This run uses the IHP SG13G2 PDK with a modified .lib file. The gates' delay, capacitance and power values were changed, so the results differ from those of the original IHP SG13G2. The other PDK files (.lef, .gds, wire RC) are unchanged.

<file path="config.mk">
export PLATFORM = ihp-sg13g2
export DESIGN_NAME = np_matrix_mult_acc
export DESIGN_NICKNAME = d
export VERILOG_FILES = /design/src/rtl/np_matrix_mult_acc.sv
export SDC_FILE = /design/constraint.sdc
export NUM_CORES = 1
export LEC_CHECK = 0
export ABC_AREA = 1
export BUFFER_PORTS_ARGS = -buffer_cell sg13g2_buf_2
export CAP_MARGIN = 40
export CORE_MARGIN = 24
export CORE_UTILIZATION = 41
export DETAILED_ROUTE_END_ITERATION = 7
export LIB_FILES = /design/modified/sg13g2_stdcell_typ_1p20V_25C.lib
export PLACE_DENSITY = 0.67
export SLEW_MARGIN = 20
export SYNTH_ARGS = -nofsm -noshare
export SYNTH_HDL_FRONTEND = slang
export SYNTH_SLANG_ARGS = --single-unit
</file>
<file path="constraint.sdc">
create_clock -name clock -period 7.75 [get_ports clock]
set_input_delay 1.1625 -clock clock [delete_from_list [all_inputs] [get_ports clock]]
set_output_delay 1.1625 -clock clock [all_outputs]
set_load 0.03 [all_outputs]
</file>
<file path="src/rtl/np_matrix_mult_acc.sv">
// FFN multiply-accumulate: NUM_NEURONS parallel MACs over one sweep, then shift+saturate; result 2 cycles after last beat.
// One beat/cycle while accumulating (in_ready only in ACCUM); result held in HOLD until out_ready, upstream stalled meanwhile.
module np_matrix_mult_acc #(
    parameter int DATA_WIDTH  = 8,
    parameter int NUM_NEURONS = 4,
    parameter int ACC_WIDTH   = 24,
    parameter int OUT_WIDTH   = 16,
    parameter int SHIFT       = 8
) (
    input  logic                              clock,
    input  logic                              reset,
    input  logic                              start,
    input  logic                              in_valid,
    output logic                              in_ready,
    input  logic                              in_last,
    input  logic [DATA_WIDTH-1:0]             fm_data,
    input  logic [NUM_NEURONS*DATA_WIDTH-1:0] weights,
    output logic                              out_valid,
    input  logic                              out_ready,
    output logic [NUM_NEURONS*OUT_WIDTH-1:0]  out_data,
    output logic                              busy,
    output logic                              overflow
);

    localparam int PW = 2 * DATA_WIDTH;

    localparam logic signed [ACC_WIDTH-1:0] SAT_MAX =
        {{(ACC_WIDTH-OUT_WIDTH+1){1'b0}}, {(OUT_WIDTH-1){1'b1}}};
    localparam logic signed [ACC_WIDTH-1:0] SAT_MIN =
        {{(ACC_WIDTH-OUT_WIDTH+1){1'b1}}, {(OUT_WIDTH-1){1'b0}}};

    typedef enum logic [1:0] {
        IDLE  = 2'd0,
        ACCUM = 2'd1,
        DRAIN = 2'd2,
        HOLD  = 2'd3
    } state_t;

    state_t state;

    logic signed [PW-1:0]        prod_q [NUM_NEURONS];
    logic                        s1_vld;
    logic                        s1_last;
    logic signed [ACC_WIDTH-1:0] acc_q  [NUM_NEURONS];

    logic signed [PW-1:0]        prod_d   [NUM_NEURONS];
    logic signed [ACC_WIDTH-1:0] prod_add [NUM_NEURONS];
    logic signed [ACC_WIDTH-1:0] sum      [NUM_NEURONS];
    logic signed [ACC_WIDTH-1:0] shifted  [NUM_NEURONS];
    logic [NUM_NEURONS-1:0]      ovf_vec;
    logic [NUM_NEURONS*OUT_WIDTH-1:0] res_d;
    logic                        accept;

    assign accept = in_valid & in_ready;

    // Operands are sign-extended to product width so the multiply is exact in PW bits.
    always_comb begin
        for (int n = 0; n < NUM_NEURONS; n++) begin
            prod_d[n] = $signed({{DATA_WIDTH{fm_data[DATA_WIDTH-1]}}, fm_data})
                      * $signed({{DATA_WIDTH{weights[n*DATA_WIDTH+DATA_WIDTH-1]}},
                                 weights[n*DATA_WIDTH +: DATA_WIDTH]});
        end
    end

    always_comb begin
        res_d   = '0;
        ovf_vec = '0;
        for (int n = 0; n < NUM_NEURONS; n++) begin
            prod_add[n] = s1_vld ? {{(ACC_WIDTH-PW){prod_q[n][PW-1]}}, prod_q[n]}
                                 : '0;
            sum[n]      = acc_q[n] + prod_add[n];
            ovf_vec[n]  = (acc_q[n][ACC_WIDTH-1] == prod_add[n][ACC_WIDTH-1]) &&
                          (sum[n][ACC_WIDTH-1] != acc_q[n][ACC_WIDTH-1]);
            shifted[n]  = sum[n] >>> SHIFT;
            if (shifted[n] > SAT_MAX) begin
                res_d[n*OUT_WIDTH +: OUT_WIDTH] = SAT_MAX[OUT_WIDTH-1:0];
            end else if (shifted[n] < SAT_MIN) begin
                res_d[n*OUT_WIDTH +: OUT_WIDTH] = SAT_MIN[OUT_WIDTH-1:0];
            end else begin
                res_d[n*OUT_WIDTH +: OUT_WIDTH] = shifted[n][OUT_WIDTH-1:0];
            end
        end
    end

    always_ff @(posedge clock or posedge reset) begin
        if (reset) begin
            state     <= IDLE;
            in_ready  <= 1'b0;
            out_valid <= 1'b0;
            busy      <= 1'b0;
            overflow  <= 1'b0;
            out_data  <= '0;
            s1_vld    <= 1'b0;
            s1_last   <= 1'b0;
            for (int n = 0; n < NUM_NEURONS; n++) begin
                prod_q[n] <= '0;
                acc_q[n]  <= '0;
            end
        end else begin
            case (state)
                IDLE: begin
                    if (start) begin
                        state    <= ACCUM;
                        in_ready <= 1'b1;
                        busy     <= 1'b1;
                        overflow <= 1'b0;
                        s1_vld   <= 1'b0;
                        s1_last  <= 1'b0;
                        for (int n = 0; n < NUM_NEURONS; n++) begin
                            prod_q[n] <= '0;
                            acc_q[n]  <= '0;
                        end
                    end
                end

                ACCUM: begin
                    if (start) begin
                        // Restart: drop everything in flight, including a beat offered this cycle.
                        overflow <= 1'b0;
                        s1_vld   <= 1'b0;
                        s1_last  <= 1'b0;
                        for (int n = 0; n < NUM_NEURONS; n++) begin
                            prod_q[n] <= '0;
                            acc_q[n]  <= '0;
                        end
                    end else begin
                        if (s1_vld) begin
                            for (int n = 0; n < NUM_NEURONS; n++) begin
                                acc_q[n] <= sum[n];
                            end
                            if (|ovf_vec) begin
                                overflow <= 1'b1;
                            end
                        end
                        if (accept) begin
                            for (int n = 0; n < NUM_NEURONS; n++) begin
                                prod_q[n] <= prod_d[n];
                            end
                            s1_vld  <= 1'b1;
                            s1_last <= in_last;
                            if (in_last) begin
                                state    <= DRAIN;
                                in_ready <= 1'b0;
                            end
                        end else begin
                            s1_vld <= 1'b0;
                        end
                    end
                end

                DRAIN: begin
                    // Final product folds in combinationally on its way to the output register.
                    out_data  <= res_d;
                    out_valid <= 1'b1;
                    if (s1_vld && s1_last && (|ovf_vec)) begin
                        overflow <= 1'b1;
                    end
                    s1_vld  <= 1'b0;
                    s1_last <= 1'b0;
                    for (int n = 0; n < NUM_NEURONS; n++) begin
                        acc_q[n] <= '0;
                    end
                    state <= HOLD;
                end

                HOLD: begin
                    if (out_ready) begin
                        out_valid <= 1'b0;
                        busy      <= 1'b0;
                        state     <= IDLE;
                    end
                end

                default: begin
                    state     <= IDLE;
                    in_ready  <= 1'b0;
                    out_valid <= 1'b0;
                    busy      <= 1'b0;
                end
            endcase
        end
    end

endmodule

</file>
<file path="ihp-sg13g2_excerpts/config.mk">
# Some lines of ihp-sg13g2/config.mk
# A value set with ?= is a default, which the design's own settings replace.
export DONT_USE_CELLS += \
sg13g2_lgcp_1 \
sg13g2_sighold \
sg13g2_slgcp_1 \
sg13g2_dfrbp_2
export MIN_ROUTING_LAYER    ?= Metal2
export MAX_ROUTING_LAYER    ?= Metal5
</file>
<file path="ihp-sg13g2_excerpts/tech.lef">
# Some lines of ihp-sg13g2/lef/sg13g2_tech.lef
LAYER Metal2
  TYPE ROUTING ;
  DIRECTION VERTICAL ;
  PITCH 0.48 ;
  WIDTH 0.20 ;
END Metal2
LAYER Metal3
  TYPE ROUTING ;
  DIRECTION HORIZONTAL ;
  PITCH 0.42 ;
  WIDTH 0.20 ;
END Metal3
LAYER Metal4
  TYPE ROUTING ;
  DIRECTION VERTICAL ;
  PITCH 0.48 ;
  WIDTH 0.20 ;
END Metal4
LAYER Metal5
  TYPE ROUTING ;
  DIRECTION HORIZONTAL ;
  PITCH 0.42 ;
  WIDTH 0.20 ;
END Metal5
# Some lines of ihp-sg13g2/lef/sg13g2_stdcell.lef
SITE CoreSite
  CLASS CORE ;
  SIZE 0.48 BY 3.78 ;
END CoreSite
</file>
<file path="ihp-sg13g2_excerpts/setRC.tcl">
# Some lines of ihp-sg13g2/setRC.tcl
# Resistance in kohm and capacitance in pF, per um of wire. Final timing uses extracted values instead.
set_layer_rc -layer Metal2 -resistance 2.53519E-03 -capacitance 1.69121E-04
set_layer_rc -layer Metal3 -resistance 1.54329E-03 -capacitance 1.82832E-04
set_layer_rc -layer Metal4 -resistance 6.31424E-04 -capacitance 1.66454E-04
set_layer_rc -layer Metal5 -resistance 6.84051E-04 -capacitance 8.57431E-05
set_wire_rc -signal -resistance 2.07259E-03 -capacitance 1.73072E-04
set_wire_rc -clock -resistance 2.48603E-03 -capacitance 1.44812E-04
</file>
<file path="ihp-sg13g2_excerpts/modified/cells.lib">
/* Modified .lib (not the original IHP SG13G2 values) */
/* Excerpt of the modified library that the flow read. Cells: for some kinds of gate, the type with
   the most instances after synthesis of the first run. It also covers part of the worst setup path
   after synthesis of the first run. Delay tables are given for some arcs of that path, cut to the
   rows and columns near its slews and loads. The other tables are samples, cut to their first index
   points. Everything else is left out. */
/* /design/modified/sg13g2_stdcell_typ_1p20V_25C.lib (modified) */
library (sg13g2_stdcell_typ_1p20V_25C) {
  delay_model : table_lookup;
  capacitive_load_unit (1,pf);
  leakage_power_unit : "1pW";
  time_unit : "1ns";
  voltage_unit : "1V";
  nom_voltage : 1.2;
  power_lut_template (POWER_7x7ds1) {
    variable_1 : input_transition_time;
    variable_2 : total_output_net_capacitance;
  }
  lu_table_template (TIMING_DELAY_7x7ds1) {
    variable_1 : input_net_transition;
    variable_2 : total_output_net_capacitance;
  }
  power_lut_template (passive_POWER_7x1ds1) {
    variable_1 : input_transition_time;
  }
  cell (sg13g2_a21oi_1) {
    area : 9.072;
    cell_leakage_power : 87.0025;
    pin (Y) {
      direction : "output";
      function : "!((A1*A2)+B1)";
      max_capacitance : 0.3;
      timing () {
        related_pin : "A1";
        timing_sense : negative_unate;
        timing_type : combinational;
        cell_rise (TIMING_DELAY_7x7ds1) {
          index_1 ("0.0186, 0.0966");
          index_2 ("0.001, 0.0234, 0.039");
          values ( \
            "0.032368, 0.123305, 0.185428", \
            "0.050127, 0.145702, 0.208117" \
          );
        }
      }
    }
    pin (A1) {
      direction : "input";
      capacitance : 0.00346601;
    }
    pin (A2) {
      direction : "input";
      capacitance : 0.00350691;
    }
    pin (B1) {
      direction : "input";
      capacitance : 0.00331003;
    }
  }
  cell (sg13g2_and2_1) {
    area : 9.072;
    cell_leakage_power : 78.4377;
    pin (X) {
      direction : "output";
      function : "(A*B)";
      max_capacitance : 0.3;
      timing () {
        related_pin : "A";
        timing_sense : positive_unate;
        timing_type : combinational;
        cell_rise (TIMING_DELAY_7x7ds1) {
          index_1 ("0.0186, 0.0966, 0.174");
          index_2 ("0.001, 0.0234, 0.039");
          values ( \
            "0.0444193, 0.0905049, 0.119786", \
            "0.0659864, 0.112724, 0.141954", \
            "0.0801394, 0.127431, 0.156812" \
          );
        }
      }
    }
    pin (A) {
      direction : "input";
      capacitance : 0.00345788;
    }
    pin (B) {
      direction : "input";
      capacitance : 0.00344912;
    }
  }
  cell (sg13g2_buf_1) {
    area : 7.2576;
    cell_leakage_power : 90.4599;
    pin (X) {
      direction : "output";
      function : "A";
      max_capacitance : 0.3;
    }
    pin (A) {
      direction : "input";
      capacitance : 0.00316875;
    }
  }
  cell (sg13g2_buf_8) {
    area : 23.5872;
    pin (X) {
      direction : "output";
      function : "A";
      max_capacitance : 2.4;
      timing () {
        related_pin : "A";
        timing_sense : positive_unate;
        timing_type : combinational;
        cell_rise (TIMING_DELAY_7x7ds1) {
          index_1 ("0.0186, 0.0966");
          index_2 ("0.001, 0.1872");
          values ( \
            "0.0553117, 0.127424", \
            "0.0927417, 0.166018" \
          );
        }
      }
    }
    pin (A) {
      direction : "input";
      capacitance : 0.0119921;
    }
  }
  cell (sg13g2_dfrbpq_1) {
    area : 48.9888;
    cell_leakage_power : 413.518;
    pin (Q) {
      direction : "output";
      function : "IQ";
      max_capacitance : 0.3;
      timing () {
        related_pin : "CLK";
        timing_sense : non_unate;
        timing_type : rising_edge;
        cell_rise (TIMING_DELAY_7x7ds1) {
          index_1 ("0.0186, 0.0966, 0.174");
          index_2 ("0.001, 0.0234");
          values ( \
            "0.103166, 0.146227", \
            "0.127963, 0.171403", \
            "0.144904, 0.188265" \
          );
        }
      }
    }
    pin (CLK) {
      direction : "input";
      capacitance : 0.00337901;
      internal_power () {
        rise_power (passive_POWER_7x1ds1) {
          index_1 ("0.0186, 0.0966");
          values ( \
            "0.0110468, 0.0106605" \
          );
        }
      }
    }
    pin (D) {
      direction : "input";
      capacitance : 0.00173194;
    }
    pin (RESET_B) {
      direction : "input";
      capacitance : 0.00620573;
    }
    ff (IQ,IQN) {
      clear : "RESET_B'";
      clocked_on : "CLK";
      next_state : "D";
    }
  }
  cell (sg13g2_inv_1) {
    area : 5.4432;
    cell_leakage_power : 51.6626;
    pin (Y) {
      direction : "output";
      function : "!(A)";
      max_capacitance : 0.3;
      timing () {
        related_pin : "A";
        timing_sense : negative_unate;
        timing_type : combinational;
        cell_rise (TIMING_DELAY_7x7ds1) {
          index_1 ("0.0186, 0.0966");
          index_2 ("0.001, 0.0234");
          values ( \
            "0.0215929, 0.0891417", \
            "0.0418251, 0.133748" \
          );
        }
      }
    }
    pin (A) {
      direction : "input";
      capacitance : 0.00286745;
    }
  }
  cell (sg13g2_mux2_1) {
    area : 18.144;
    cell_leakage_power : 201.998;
    pin (X) {
      direction : "output";
      function : "(!S*A0)+(S*A1)";
      max_capacitance : 0.3;
      timing () {
        related_pin : "A0";
        timing_sense : positive_unate;
        timing_type : combinational;
        cell_rise (TIMING_DELAY_7x7ds1) {
          index_1 ("0.0186, 0.0966");
          index_2 ("0.001, 0.0234, 0.039");
          values ( \
            "0.0692086, 0.131073, 0.169959", \
            "0.100319, 0.162475, 0.201445" \
          );
        }
      }
    }
    pin (A0) {
      direction : "input";
      capacitance : 0.00275274;
    }
    pin (A1) {
      direction : "input";
      capacitance : 0.00285576;
    }
    pin (S) {
      direction : "input";
      capacitance : 0.00499981;
    }
  }
  cell (sg13g2_nand2_1) {
    area : 7.2576;
    cell_leakage_power : 74.746;
    pin (Y) {
      direction : "output";
      function : "!(A*B)";
      max_capacitance : 0.3;
      internal_power () {
        related_pin : "B";
        rise_power (POWER_7x7ds1) {
          index_1 ("0.0186, 0.0966");
          index_2 ("0.001, 0.0234, 0.039");
          values ( \
            "0.00187979, 0.00202197, 0.00199818", \
            "0.00173278, 0.00189078, 0.00189579" \
          );
        }
      }
    }
    pin (A) {
      direction : "input";
      capacitance : 0.00398258;
    }
    pin (B) {
      direction : "input";
      capacitance : 0.00410981;
    }
  }
  cell (sg13g2_nand2_2) {
    area : 10.8864;
    pin (Y) {
      direction : "output";
      function : "!(A*B)";
      max_capacitance : 0.6;
      timing () {
        related_pin : "A";
        timing_sense : negative_unate;
        timing_type : combinational;
        cell_fall (TIMING_DELAY_7x7ds1) {
          index_1 ("0.0186, 0.0966, 0.174, 0.3294");
          index_2 ("0.001, 0.0468");
          values ( \
            "0.0202641, 0.0937955", \
            "0.0355249, 0.124016", \
            "0.0441354, 0.150265", \
            "0.0557249, 0.191564" \
          );
        }
      }
    }
    pin (A) {
      direction : "input";
      capacitance : 0.00771644;
    }
    pin (B) {
      direction : "input";
      capacitance : 0.00788412;
    }
  }
  cell (sg13g2_nand3_1) {
    area : 9.072;
    pin (Y) {
      direction : "output";
      function : "!(A*B*C)";
      max_capacitance : 0.3;
      timing () {
        related_pin : "A";
        timing_sense : negative_unate;
        timing_type : combinational;
        cell_rise (TIMING_DELAY_7x7ds1) {
          index_1 ("0.0186, 0.0966");
          index_2 ("0.001, 0.0234");
          values ( \
            "0.0187016, 0.0652527", \
            "0.0359848, 0.0966286" \
          );
        }
      }
    }
    pin (A) {
      direction : "input";
      capacitance : 0.00397408;
    }
    pin (B) {
      direction : "input";
      capacitance : 0.0041531;
    }
    pin (C) {
      direction : "input";
      capacitance : 0.00411125;
    }
  }
  cell (sg13g2_nor2_1) {
    area : 7.2576;
    cell_leakage_power : 90.3866;
    pin (Y) {
      direction : "output";
      function : "!(A+B)";
      max_capacitance : 0.3;
      timing () {
        related_pin : "A";
        timing_sense : negative_unate;
        timing_type : combinational;
        cell_rise (TIMING_DELAY_7x7ds1) {
          index_1 ("0.0186, 0.0966");
          index_2 ("0.001, 0.0234");
          values ( \
            "0.0369142, 0.152167", \
            "0.0577373, 0.179555" \
          );
        }
      }
    }
    pin (A) {
      direction : "input";
      capacitance : 0.00319271;
    }
    pin (B) {
      direction : "input";
      capacitance : 0.00306501;
    }
  }
  cell (sg13g2_o21ai_1) {
    area : 9.072;
    cell_leakage_power : 72.1848;
    pin (Y) {
      direction : "output";
      function : "!((A1+A2)*B1)";
      max_capacitance : 0.3;
      timing () {
        related_pin : "A1";
        timing_sense : negative_unate;
        timing_type : combinational;
        cell_rise (TIMING_DELAY_7x7ds1) {
          index_1 ("0.0186, 0.0966, 0.174");
          index_2 ("0.001, 0.0234");
          values ( \
            "0.0588205, 0.196792", \
            "0.0839065, 0.225308", \
            "0.100218, 0.249713" \
          );
        }
      }
    }
    pin (A1) {
      direction : "input";
      capacitance : 0.00438302;
    }
    pin (A2) {
      direction : "input";
      capacitance : 0.00434278;
    }
    pin (B1) {
      direction : "input";
      capacitance : 0.00417252;
    }
  }
  cell (sg13g2_or2_1) {
    area : 9.072;
    cell_leakage_power : 124.087;
    pin (X) {
      direction : "output";
      function : "(A+B)";
      max_capacitance : 0.3;
      timing () {
        related_pin : "A";
        timing_sense : positive_unate;
        timing_type : combinational;
        cell_rise (TIMING_DELAY_7x7ds1) {
          index_1 ("0.0186, 0.0966");
          index_2 ("0.001, 0.0234, 0.039");
          values ( \
            "0.040584, 0.0880855, 0.119357", \
            "0.0673419, 0.11522, 0.14653" \
          );
        }
      }
    }
    pin (A) {
      direction : "input";
      capacitance : 0.00308594;
    }
    pin (B) {
      direction : "input";
      capacitance : 0.0028714;
    }
  }
  cell (sg13g2_xnor2_1) {
    area : 14.5152;
    cell_leakage_power : 109.07;
    pin (Y) {
      direction : "output";
      function : "!(A^B)";
      max_capacitance : 0.3;
      timing () {
        related_pin : "B";
        timing_sense : non_unate;
        timing_type : combinational;
        cell_rise (TIMING_DELAY_7x7ds1) {
          index_1 ("0.0186, 0.0966, 0.174, 0.3294");
          index_2 ("0.001, 0.0234");
          values ( \
            "0.0395976, 0.151376", \
            "0.0633688, 0.181627", \
            "0.0782772, 0.210417", \
            "0.0984547, 0.260818" \
          );
        }
      }
      internal_power () {
        related_pin : "B";
        rise_power (POWER_7x7ds1) {
          index_1 ("0.0186, 0.0966, 0.174");
          index_2 ("0.001, 0.0234");
          values ( \
            "0.00509098, 0.00506982", \
            "0.00487518, 0.00497608", \
            "0.00487875, 0.004985" \
          );
        }
      }
    }
    pin (A) {
      direction : "input";
      capacitance : 0.00579044;
    }
    pin (B) {
      direction : "input";
      capacitance : 0.00524096;
    }
  }
}
</file>
(results with the modified .lib)
; Word level (Yosys, flattened, before mapping)
; Cells that the tools add are included.
[classes]
addsub = 4
eq_ne = 20
muxes = 46
bitwise_logic = 1
n_reduce_logical = 21
n_mul = 4
magnitude_cmp = 8
[ops]
columns = op, n
row1 = $mux 96, 3
row2 = $pmux 96 s3, 1
row3 = $mux 64, 3
row4 = $mux 16, 8
row5 = $pmux 64 s2, 1
row6 = $add 24x24->24, 4
row7 = $mux 24, 4
row8 = $gt 16x16->1 const B, 4
row9 = $lt 16x16->1 const B, 4
row10 = $mul 8x8->16, 4
row11 = $reduce_and 5->1, 3
row12 = $mux 1, 14
row13 = $ne 2x2->1 const B, 6
row14 = $reduce_and 3->1, 4
row15 = $mux 2, 5
row16 = $ne 3x3->1 const B, 3
row17 = $pmux 1 s3, 3
row18 = $pmux 2 s4, 1
row19 = $logic_and 1x1->1, 6
row20 = $pmux 1 s2, 3
row21 = $reduce_bool 2->1, 3
row22 = $eq 1x1->1, 4
row23 = $eq 2x2->1 const B, 2
row24 = $ne 1x1->1, 4
row25 = other kinds (6), 7
[totals]
input_bits = 46
ff_bits = 232

; Longest topological paths before layout
; Gate-level depths: netlist of the first run.
[logic_depth]
word_depth = 9
depth_mapped = 35
ltp_nobuf = 33

; Worst setup path after synthesis of the first run
; Ideal clock, no wire load.
[synth_timing]
path_type = input to register
startpoint = input port fm_data[2]
endpoint = register prod_q[31] (netlist bit)
stages = 27
setup_slack_ps = 4848
required_time_ps = 7673
arrival_time_ps = 2825
cell_sequence = buf_8 -> buf_16 -> buf_16 -> nand2_2 -> xnor2_1 -> xnor2_1 -> xnor2_1 -> xnor2_1 -> xnor2_1 -> xnor2_1 -> nand2_2 -> nand2_1 -> nand2b_2 -> inv_2 -> a21oi_1 -> xnor2_1 -> nand2_2 -> nand2_2 -> nand2_2 -> nand2_2 -> nand3_1 -> nand2_2 -> nand2_2 -> nand2_2 -> nand2_2 -> nand3_1 -> nand2_1
[synth_between]
elab_chain_len = 4
[synth_rtl]
columns = item, line
row1 = from (decl), 16  ; input logic [DATA_WIDTH-1:0] fm_data,
row2 = $mul 8x8->16, 60  ; * $signed({{DATA_WIDTH{weights[n*DATA_WIDTH+DATA_WIDTH-1]}},
row3 = $mux 64, 135  ; if (accept) begin
row4 = $mux 64, 117  ; if (start) begin
row5 = $pmux 64 s2, 100  ; case (state)
row6 = "to (signal, indexed assignment)", 137  ; prod_q[n] <= prod_d[n];
row7 = to (decl), 41  ; logic signed [PW-1:0] prod_q [NUM_NEURONS];
; Every way passes these cells. The select of a mux whose other input is x is not followed.
; A chain may end at the register's enable or synchronous reset.

; Worst setup path in the final report of the first run
[layout_timing]
startpoint = input port fm_data[2]
endpoint = register prod_q[46] (netlist bit)
; The elaborated chain is that of the path after synthesis.

; The excerpt's cells in the synthesized netlist of the first run
[synth_cells_by_type]
columns = cell_type, n, area_um2
row1 = nand2_1, 655, 4753.7
row2 = inv_1, 395, 2150.1
row3 = a21oi_1, 355, 3220.6
row4 = nor2_1, 355, 2576.4
row5 = xnor2_1, 335, 4862.6
row6 = nand3_1, 262, 2376.9
row7 = dfrbpq_1, 232, 11365.4
row8 = o21ai_1, 224, 2032.1
row9 = nand2_2, 68, 740.3
row10 = buf_1, 54, 391.9
row11 = and2_1, 40, 362.9
row12 = buf_8, 31, 731.2
row13 = mux2_1, 19, 344.7
row14 = or2_1, 13, 117.9
row15 = types not in the excerpt (21), 579, 6734.3
row16 = total, 3617, 42761.0

; Cell delays on the worst setup path before layout of the first run
; Ideal clock, no wire load.
[synth_path_start]
path_type = input to register
input_arrival_ns = 1.1625
[synth_path_arcs]
columns = cell_type, pins, edges, in_slew_ns, load_pF, arc_delay_ns
row1 = buf_8, A to X, rise to rise, 0.0000, 0.0708, 0.0733
row2 = buf_16, A to X, rise to rise, 0.0470, 0.0604, 0.0807
row3 = buf_16, A to X, rise to rise, 0.0298, 0.0501, 0.0704
row4 = nand2_2, A to Y, rise to fall, 0.0266, 0.0129, 0.0414
row5 = xnor2_1, A to Y, fall to fall, 0.0375, 0.0052, 0.0824
row6 = xnor2_1, B to Y, fall to rise, 0.0441, 0.0096, 0.0911
row7 = xnor2_1, B to Y, rise to rise, 0.0957, 0.0093, 0.1069
row8 = xnor2_1, B to Y, rise to rise, 0.0966, 0.0124, 0.1238
row9 = xnor2_1, B to Y, rise to rise, 0.1166, 0.0106, 0.1196
row10 = xnor2_1, B to Y, rise to rise, 0.1078, 0.0114, 0.1214
row11 = nand2_2, A to Y, rise to fall, 0.1115, 0.0080, 0.0511
row12 = nand2_1, B to Y, fall to rise, 0.0379, 0.0079, 0.0392
row13 = [... 3 more ...], -, -, -, -, -
row14 = xnor2_1, B to Y, fall to rise, 0.0524, 0.0164, 0.1285
row15 = nand2_2, B to Y, rise to fall, 0.1398, 0.0076, 0.0602
row16 = nand2_2, A to Y, fall to rise, 0.0351, 0.0124, 0.0308
row17 = nand2_2, A to Y, rise to fall, 0.0318, 0.0104, 0.0385
row18 = nand2_2, A to Y, fall to rise, 0.0388, 0.0120, 0.0312
row19 = nand3_1, A to Y, rise to fall, 0.0332, 0.0076, 0.0653
row20 = nand2_2, A to Y, fall to rise, 0.0644, 0.0158, 0.0418
row21 = nand2_2, A to Y, rise to fall, 0.0363, 0.0115, 0.0414
row22 = nand2_2, A to Y, fall to rise, 0.0431, 0.0078, 0.0272
row23 = nand2_2, A to Y, rise to fall, 0.0274, 0.0078, 0.0332
row24 = nand3_1, A to Y, fall to rise, 0.0328, 0.0040, 0.0285
row25 = nand2_1, A to Y, rise to fall, 0.0288, 0.0017, 0.0265
[synth_path_end]
arrival_time_ns = 2.8252
required_time_ns = 7.6727
setup_slack_ns = 4.8475

(results with the modified .lib)
==> results of run 1 <==
final cells by class:
type / instances / area, µm² / share of cell area
repair buffers: 283 / 2260 / 0.0504
clock buffers: 41 / 1860 / 0.0415
inverters: 427 / 2460 / 0.0548
multi-input cells: 2822 / 26900 / 0.600
flip-flops and latches: 232 / 11400 / 0.253
flip-flops by register name, indices dropped and copies added (netlist names):
name,flops
acc_q,96
out_data,64
prod_q,64
state,2
busy,1
in_ready,1
out_valid,1
overflow,1
s1_last,1
s1_vld,1
power groups by stage:
stage | Combinational (mW) | Clock (mW) | Sequential [mW]
detailed placement | 2.14 | 0 | 2.08
CTS | 2.14 | 1.10 | 2.07
finish | 2.13 | 1.09 | 2.07
floorplan | 1.58 | 0 | 2.18
global placement | 2.11 | 0 | 2.08
global route | 2.39 | 1.14 | 2.09
layer usage:
metal   track usage  vias to the layer above
Metal1            -                    12000
Metal2        0.169                     9612
Metal3        0.144                      286
Metal4            0                        2
Metal5            0                        -
synthesized netlist by cell type, types with 6 or more instances:
library cell,instances,share of area
nor3_1,44,0.0093
buf_8,31,0.017
buf_1,54,0.0092
nor2_2,14,0.0036
nor2_1,355,0.060
inv_2,21,0.0036
a21o_1,16,0.0048
a21oi_2,9,0.0031
nor3_2,8,0.0031
a21oi_1,355,0.075
buf_2,26,0.0055
nand2_2,68,0.017
buf_16,10,0.011
a22oi_1,21,0.0053
nor2b_1,93,0.020
a221oi_1,7,0.0024
mux2_1,19,0.0081
dfrbpq_1,232,0.27
buf_4,15,0.0051
xor2_1,108,0.037
inv_1,395,0.050
and2_1,40,0.0085
nand2b_2,9,0.0031
nand4_1,6,0.0015
or2_1,13,0.0028
nand3b_1,25,0.0074
nand2b_1,132,0.028
xnor2_1,335,0.11
nand2_1,655,0.11
nand3_1,262,0.056
o21ai_1,224,0.048
inv_4,6,0.0015
cell families after synthesis:
group,after synthesis,share of synthesized area
simple gates,1728,0.332
compound gates,632,0.138
buf+inv,563,0.105
xor+xnor,443,0.150
flops,232,0.266
mux,19,0.00806
critical path, cell delays in order:
cell and delay (ps):
buf_2 140, buf_1 220, buf_1 300, buf_1 270, nand2_1 120, xnor2_1 110, xnor2_1 100, xnor2_1 130
xnor2_1 140, nand2b_1 90, nand3_1 120, and2_1 80, xnor2_1 90, xnor2_1 110, xnor2_1 160, nand2_2 60
nand2_2 30, nand2_2 40, nand2_2 40, nand3_1 70, nand2_2 50, nand2_2 50, nand2_2 30, nand2_2 40
nand3_1 30, nand2_1 30
worst max-delay path by stage:
stage                          start  slack (ps)  depth (start not counted)    endpoint
after CTS                 fm_data[2]        4190                         26  prod_q[46]
after global routing      fm_data[2]        3920                         26  prod_q[47]
final                     fm_data[2]        4130                         26  prod_q[46]
after detailed placement  fm_data[2]        3860                         26  prod_q[46]
after floorplan                reset        1720                          1    acc_q[0]
after global placement    fm_data[2]        3960                         26  prod_q[46]
stage by stage:
| stage | total power, mW | util | setup slack [ps] |
|---|---|---|---|
| floorplan | 3.76 | - | 1720 |
| global placement | 4.19 | 0.420 | 3960 |
| detailed placement | 4.22 | 0.420 | 3860 |
| CTS | 5.31 | 0.438 | 4190 |
| global route | 5.61 | 0.438 | 3920 |
| finish | 5.28 | 0.438 | 4130 |
==> impl_summary.log, run 1 <==
INFO  metric status = finished clean
INFO  metric hpwl = 69.4 mm
INFO  metric seq_power_share = 0.391
INFO  metric first_global_vias = 22,100
INFO  metric die-area = 138,000 µm²
INFO  metric slew_viol_final = 0
INFO  metric synth-main-ff-cell = dfrbpq_1
INFO  metric insertedDiodeCount = 0
INFO  metric layout.nets = 3,850
INFO  metric initial_antenna_violation_count = 0
INFO  metric hold_viol = 0
INFO  metric drt-total-wl = about 83 mm
INFO  metric globalRouteTotalUtil = 0.0778
INFO  metric power.share.clock = 0.206
INFO  metric switching_power = 2.05 mW
INFO  metric p_leak = 3740 nW
INFO  metric clock-sinks = around 230
INFO  metric max_clk_rate = 0.276 GHz
INFO  metric maxUsedRoutingLayer = Metal5
INFO  metric detailroute.wirelength.metal3 = approximately 40 mm
INFO  metric power_density = ~120 nW/µm²
INFO  metric hold_depth = 2
INFO  metric post_layout_nonfiller_instances = 3,805
INFO  metric finClkSkew = 11.4 ps
INFO  metric cts.hold.buffers_added = 0
INFO  metric clk_path_buf_depth = 3
INFO  metric setup_tns = 0 ps
INFO  metric synth_cell_type_count = 35
INFO  metric yosys_warnings = 1
INFO  metric initial_utilization = 0.418
INFO  metric design.core.area = 102,000 µm²
INFO  metric worstReg2RegEnd = overflow
INFO  metric crit-reg2reg-launch = s1_vld
INFO  metric cts.htree.levels = 3
INFO  metric p_comb_frac = 0.403
INFO  metric vertical_extent_of_the_die = 371 µm
INFO  metric final_period_minus_worst_setup_slack = 3620 ps
INFO  metric postCtsResizedCells = 0
INFO  metric wire_length_of_the_first_global_routing_pass = 132 mm
INFO  metric timing.final.setup_violations = 0
INFO  metric hold_path.startpoint = acc_q[24]
INFO  metric max-slew-margin-rel = 0.859
INFO  metric pin_count_of_the_biggest_net_entering_global_routing = 9
INFO  metric drc_errors = 0
INFO  metric criticalPathCategory = input pin to flop
INFO  metric rsz0062_at_grt = no
INFO  metric synthToLayoutAreaGrowth = 4.88%
INFO  metric power_report.internal_total = 3.24 mW
INFO  metric dr_wl_metal4 = 1.77 mm
INFO  metric post-route-period-util = 0.467
INFO  metric final_common_cell = nand2_1
INFO  metric chipWidth = 371 µm
INFO  metric num_tap_cells = 0
INFO  metric wl_metal2 = 40.0 mm
INFO  metric clk_latency_worst_skew_pair = 290 ps
INFO  metric syn_area = 42,800 µm²
INFO  metric layout-drive-gt1-share = 0.0781
INFO  metric end_kind = flop
INFO  metric dpl_cell_area = around 43,000 µm²
INFO  metric numCtsBuffers = 38
INFO  metric grt.overflow.total = 0
INFO  metric tightestPinTransition = around 350 ps
INFO  metric sw_share = 0.387
INFO  metric reg2reg_depth = 32
INFO  metric hold_path_endpoint = acc_q[24]
INFO  metric critical_path_peak_fanout = 8
INFO  metric vdd_drop_max = 4.76 mV
INFO  metric final_antenna_net_count = 0
INFO  metric worst_hold_path_type = flop to flop
INFO  metric synth-seq-area-share = 0.266
INFO  metric io_buffers = about 110
INFO  metric worst-endpoint-required = just under 8000 ps
INFO  metric mappedNetlistNets = 3,663
INFO  metric detailroute.via_count = 21,900
INFO  metric detail_route.first_pass.iterations = 5
INFO  metric post-cts-setup-buffer-count = 0
INFO  metric pin_count = 114
INFO  metric clk_pin_slew_worst_paths = approximately 30 ps
INFO  metric placementRows = 84
INFO  metric drv.max_cap_violation_count = 0
INFO  metric num-fill-cells = 6,582
INFO  metric cp.arrival = 3820 ps
INFO  metric wire_per_inst = around 22 µm
INFO  metric gp_congestion = 0.508
INFO  metric synth.avg_cell_area = 11.8 µm²
INFO  metric hold_slack = 187 ps
INFO  metric placed_cells_incl_taps = 3,764
INFO  metric r2r_setup_slack = roughly 5100 ps
INFO  metric cts_tree = built
INFO  metric start_kind = input pin
INFO  metric drt_iter0_drc = 836
INFO  metric mostFrequentLayoutCells = nand2_1 (655), inv_1 (395), nor2_1 (355), a21oi_1 (355), xnor2_1 (335)
INFO  metric max_fanout_violation_count = 0
INFO  metric route.detailed.vias_per_inst = 5.76
INFO  metric ctsRootBufferMaster = buf_16
INFO  metric ys_ff_latch = ~230
INFO  metric final_design_area_no_fill = 44,900 µm²
INFO  metric syn_inst = roughly 3,600
No activity file was read; power rests on OpenSTA's default activity.
==> inputs of run 2 (changes only) <==
ABC_AREA = 0   (was 1)
clock period = 3.4 ns   (was 7.75 ns; I/O delays follow)
(results with the modified .lib)
==> impl_summary.log, run 2 <==
INFO  metric status = finished clean
INFO  metric gp_congestion = 0.511
INFO  metric rsz0062_at_grt = no
INFO  metric worstReg2RegEnd = out_data[47]
INFO  metric timing.critical_path.slowest_cell_delay = 280 ps
INFO  metric cp.arrival = 3080 ps
INFO  metric timing.final.setup_violations = 0
INFO  metric synth_largest_type_area_fraction = 0.236
INFO  metric placed_cells_incl_taps = 4,045
INFO  metric crit-reg2reg-launch = s1_vld
INFO  metric setup_tns = 0 ps
INFO  metric final_period_minus_worst_setup_slack = 2890 ps
INFO  metric max_fanout_violation_count = 0
INFO  metric end_kind = flop
INFO  metric r2r_setup_slack = between 900 and 1000 ps
INFO  metric syn_area = 48,100 µm²
INFO  metric numCtsBuffers = 38
INFO  metric worst-endpoint-required = around 3600 ps
INFO  metric max-slew-margin-rel = 0.787
INFO  metric num_tap_cells = 0
INFO  metric synthToLayoutAreaGrowth = 3.26%
INFO  metric clk_pin_slew_worst_paths = ~20 ps
INFO  metric cts_tree = built
INFO  metric hold_path.startpoint = out_data[27]
INFO  metric yosysMostFrequentCell = nand2_1
INFO  metric route.detailed.vias_per_inst = 6.32
INFO  metric drv.max_cap_violation_count = 0
INFO  metric synth-seq-area-share = 0.236
INFO  metric wire_length_of_the_first_global_routing_pass = 157 mm
INFO  metric synth.avg_cell_area = approximately 12 µm²
INFO  metric top_register = acc_q
INFO  metric wire_per_inst = 24.6 µm
INFO  metric post_layout_nonfiller_instances = 4,086
INFO  metric hold_depth = 2
INFO  metric start_kind = input pin
INFO  metric ctsRootBufferMaster = buf_16
INFO  metric insertedDiodeCount = 0
INFO  metric final_common_cell = nand2_1
INFO  metric chipWidth = about 400 µm
INFO  metric detail_route.first_pass.iterations = 4
INFO  metric drc_errors = 0
INFO  metric clk_path_buf_depth = 3
INFO  metric reg2reg_depth = 15
INFO  metric post-route-period-util = 0.849
INFO  metric slew_viol_final = 0
INFO  metric critical-path-slowest-cell = o21ai_1
INFO  metric timing.critical_path.mode_cell = o21ai_1
INFO  metric layout_top_registers = acc_q x96, out_data x64, prod_q x64
INFO  metric clk_latency_worst_skew_pair = 290 ps
INFO  metric timing.critical_path.cells = buf_2 -> buf_1 -> buf_1 -> a22oi_1 -> o21ai_1 -> nand3_1 -> nand3_1 -> nor2_1 -> nor3_1 -> xnor2_1 -> xnor2_1 -> a221oi_1 -> or4_1 -> o21ai_1 -> a21oi_1 -> and3_1 -> a21oi_2 -> o21ai_1 -> xor2_1 -> o21ai_1
INFO  metric criticalPathCategory = input pin to flop
INFO  metric hold_slack = 196 ps
INFO  metric placementRows = 90
INFO  metric postCtsResizedCells = 0
INFO  metric detailroute.via_count = around 26,000
INFO  metric drt-total-wl = between 100 and 150 mm
INFO  metric yosys_warnings = 1
INFO  metric layout-drive-gt1-share = 0.0499
INFO  metric postLayoutSetupSlackWorst = 514 ps
INFO  metric ys_top_cells_by_area = dfrbpq_1 (24%), xnor2_1 (13%), nand2_1 (11%)
INFO  metric power_density = 216 nW/µm²
INFO  metric ys_ff_latch = approximately 230
INFO  metric io_buffers = 113
INFO  metric hpwl = 82.6 mm
INFO  metric hold_viol = 0
INFO  metric design.core.area = 116,000 µm²
INFO  metric cts.htree.levels = 3
INFO  metric pin_count = 114
INFO  metric worst_hold_path_type = flop to flop
INFO  metric max_clk_rate = 0.347 GHz
INFO  metric globalRouteTotalUtil = 0.0825
INFO  metric first_global_vias = 25,100
INFO  metric post-cts-setup-buffer-count = 0
INFO  metric vertical_extent_of_the_die = 391 µm
INFO  metric p_leak = 4310 nW
INFO  metric cts.hold.buffers_added = 0
INFO  metric vdd_drop_max = 9.11 mV
INFO  metric clock-sinks = approximately 230
INFO  metric tightestPinTransition = 533 ps
INFO  metric yosysTopAreaCell = dfrbpq_1
INFO  metric initial_utilization = 0.414
INFO  metric dp_worst_slack = 255 ps
INFO  metric synth.cells.most_frequent = nand2_1 (723), o21ai_1 (566), xnor2_1 (419)
INFO  metric synth-main-ff-cell = dfrbpq_1
INFO  metric die-area = 153,000 µm²
INFO  metric critical_path_peak_fanout = 8
INFO  metric finClkSkew = 6.53 ps
INFO  metric hold_path_endpoint = out_data[27]
INFO  metric syn_inst = about 4,000
INFO  metric drt_iter0_drc = 1,257
INFO  metric final_antenna_net_count = 0
INFO  metric largest_reg_flops = 96
INFO  metric mappedNetlistNets = 4,036
INFO  metric initial_antenna_violation_count = 0
INFO  metric mostFrequentLayoutCells = nand2_1 (723), o21ai_1 (566), xnor2_1 (419)
INFO  metric synth_cell_type_count = 36
INFO  metric grt.overflow.total = 0
INFO  metric layout.nets = a little over 4,000
INFO  metric pin_count_of_the_biggest_net_entering_global_routing = 9
==> run 2: worst max path at each step <==
stage / from / endpoint / slack, ps / cells past startpoint
6_report: fm_data[4] / prod_q[46] / 510 / 20
5_1_grt: fm_data[4] / prod_q[46] / 310 / 20
4_1_cts: fm_data[4] / prod_q[46] / 580 / 20
3_5_place_dp: fm_data[4] / prod_q[46] / 250 / 20
3_3_place_gp: fm_data[4] / prod_q[46] / 360 / 20
2_1_floorplan: reset / acc_q[0] / 370 / 1
==> run 2: cell type report <==
type	instances	area (µm²)
Fill cell	7494	66700
Sequential cell	232	11400
Clock buffer	41	1860
Timing Repair Buffer	463	3640
Multi-Input combinational cell	3240	32200
Inverter	110	610
==> run 2: where the power goes <==
part,switching [mW],total [mW],internal (mW)
Sequential,0.191,4.16,3.97
Clock,1.03,2.49,1.46
Combinational,2.91,4.09,1.18
==> run 2: routing by layer <==
metal	routed length [µm]	global-route usage	vias up
Metal2	48000	0.182	11700
Metal5	46	0	-
Metal4	2920	0.000574	11
Metal1	-	-	13600
Metal3	49500	0.150	481
==> run 2: worst max-delay path, delay by kind of cell <==
kind                      cells  cell delay, ps
AOI/OAI and AO/OA             8             920
xor gates and xnor gates      3             370
buffers and inverters         3             610
and+or+nand+nor               6             640
==> run 2: cells by family after synthesis <==
family                    share of synthesized area
and+or+nand+nor                               0.278
AOI/OAI and AO/OA                             0.212
xor gates and xnor gates                      0.173
buffers and inverters                        0.0943
DFF                                           0.236
muxes                                       0.00678
==> run 2: stage by stage <==
stage | area [µm²] | util | total power [mW]
CTS | 49700 | 0.427 | 10.8
global route | 49700 | 0.427 | 11.4
global placement | 47900 | 0.411 | 8.22
detailed placement | 47900 | 0.411 | 8.27
finish | 49700 | 0.427 | 10.7
floorplan | 48200 | - | 7.40
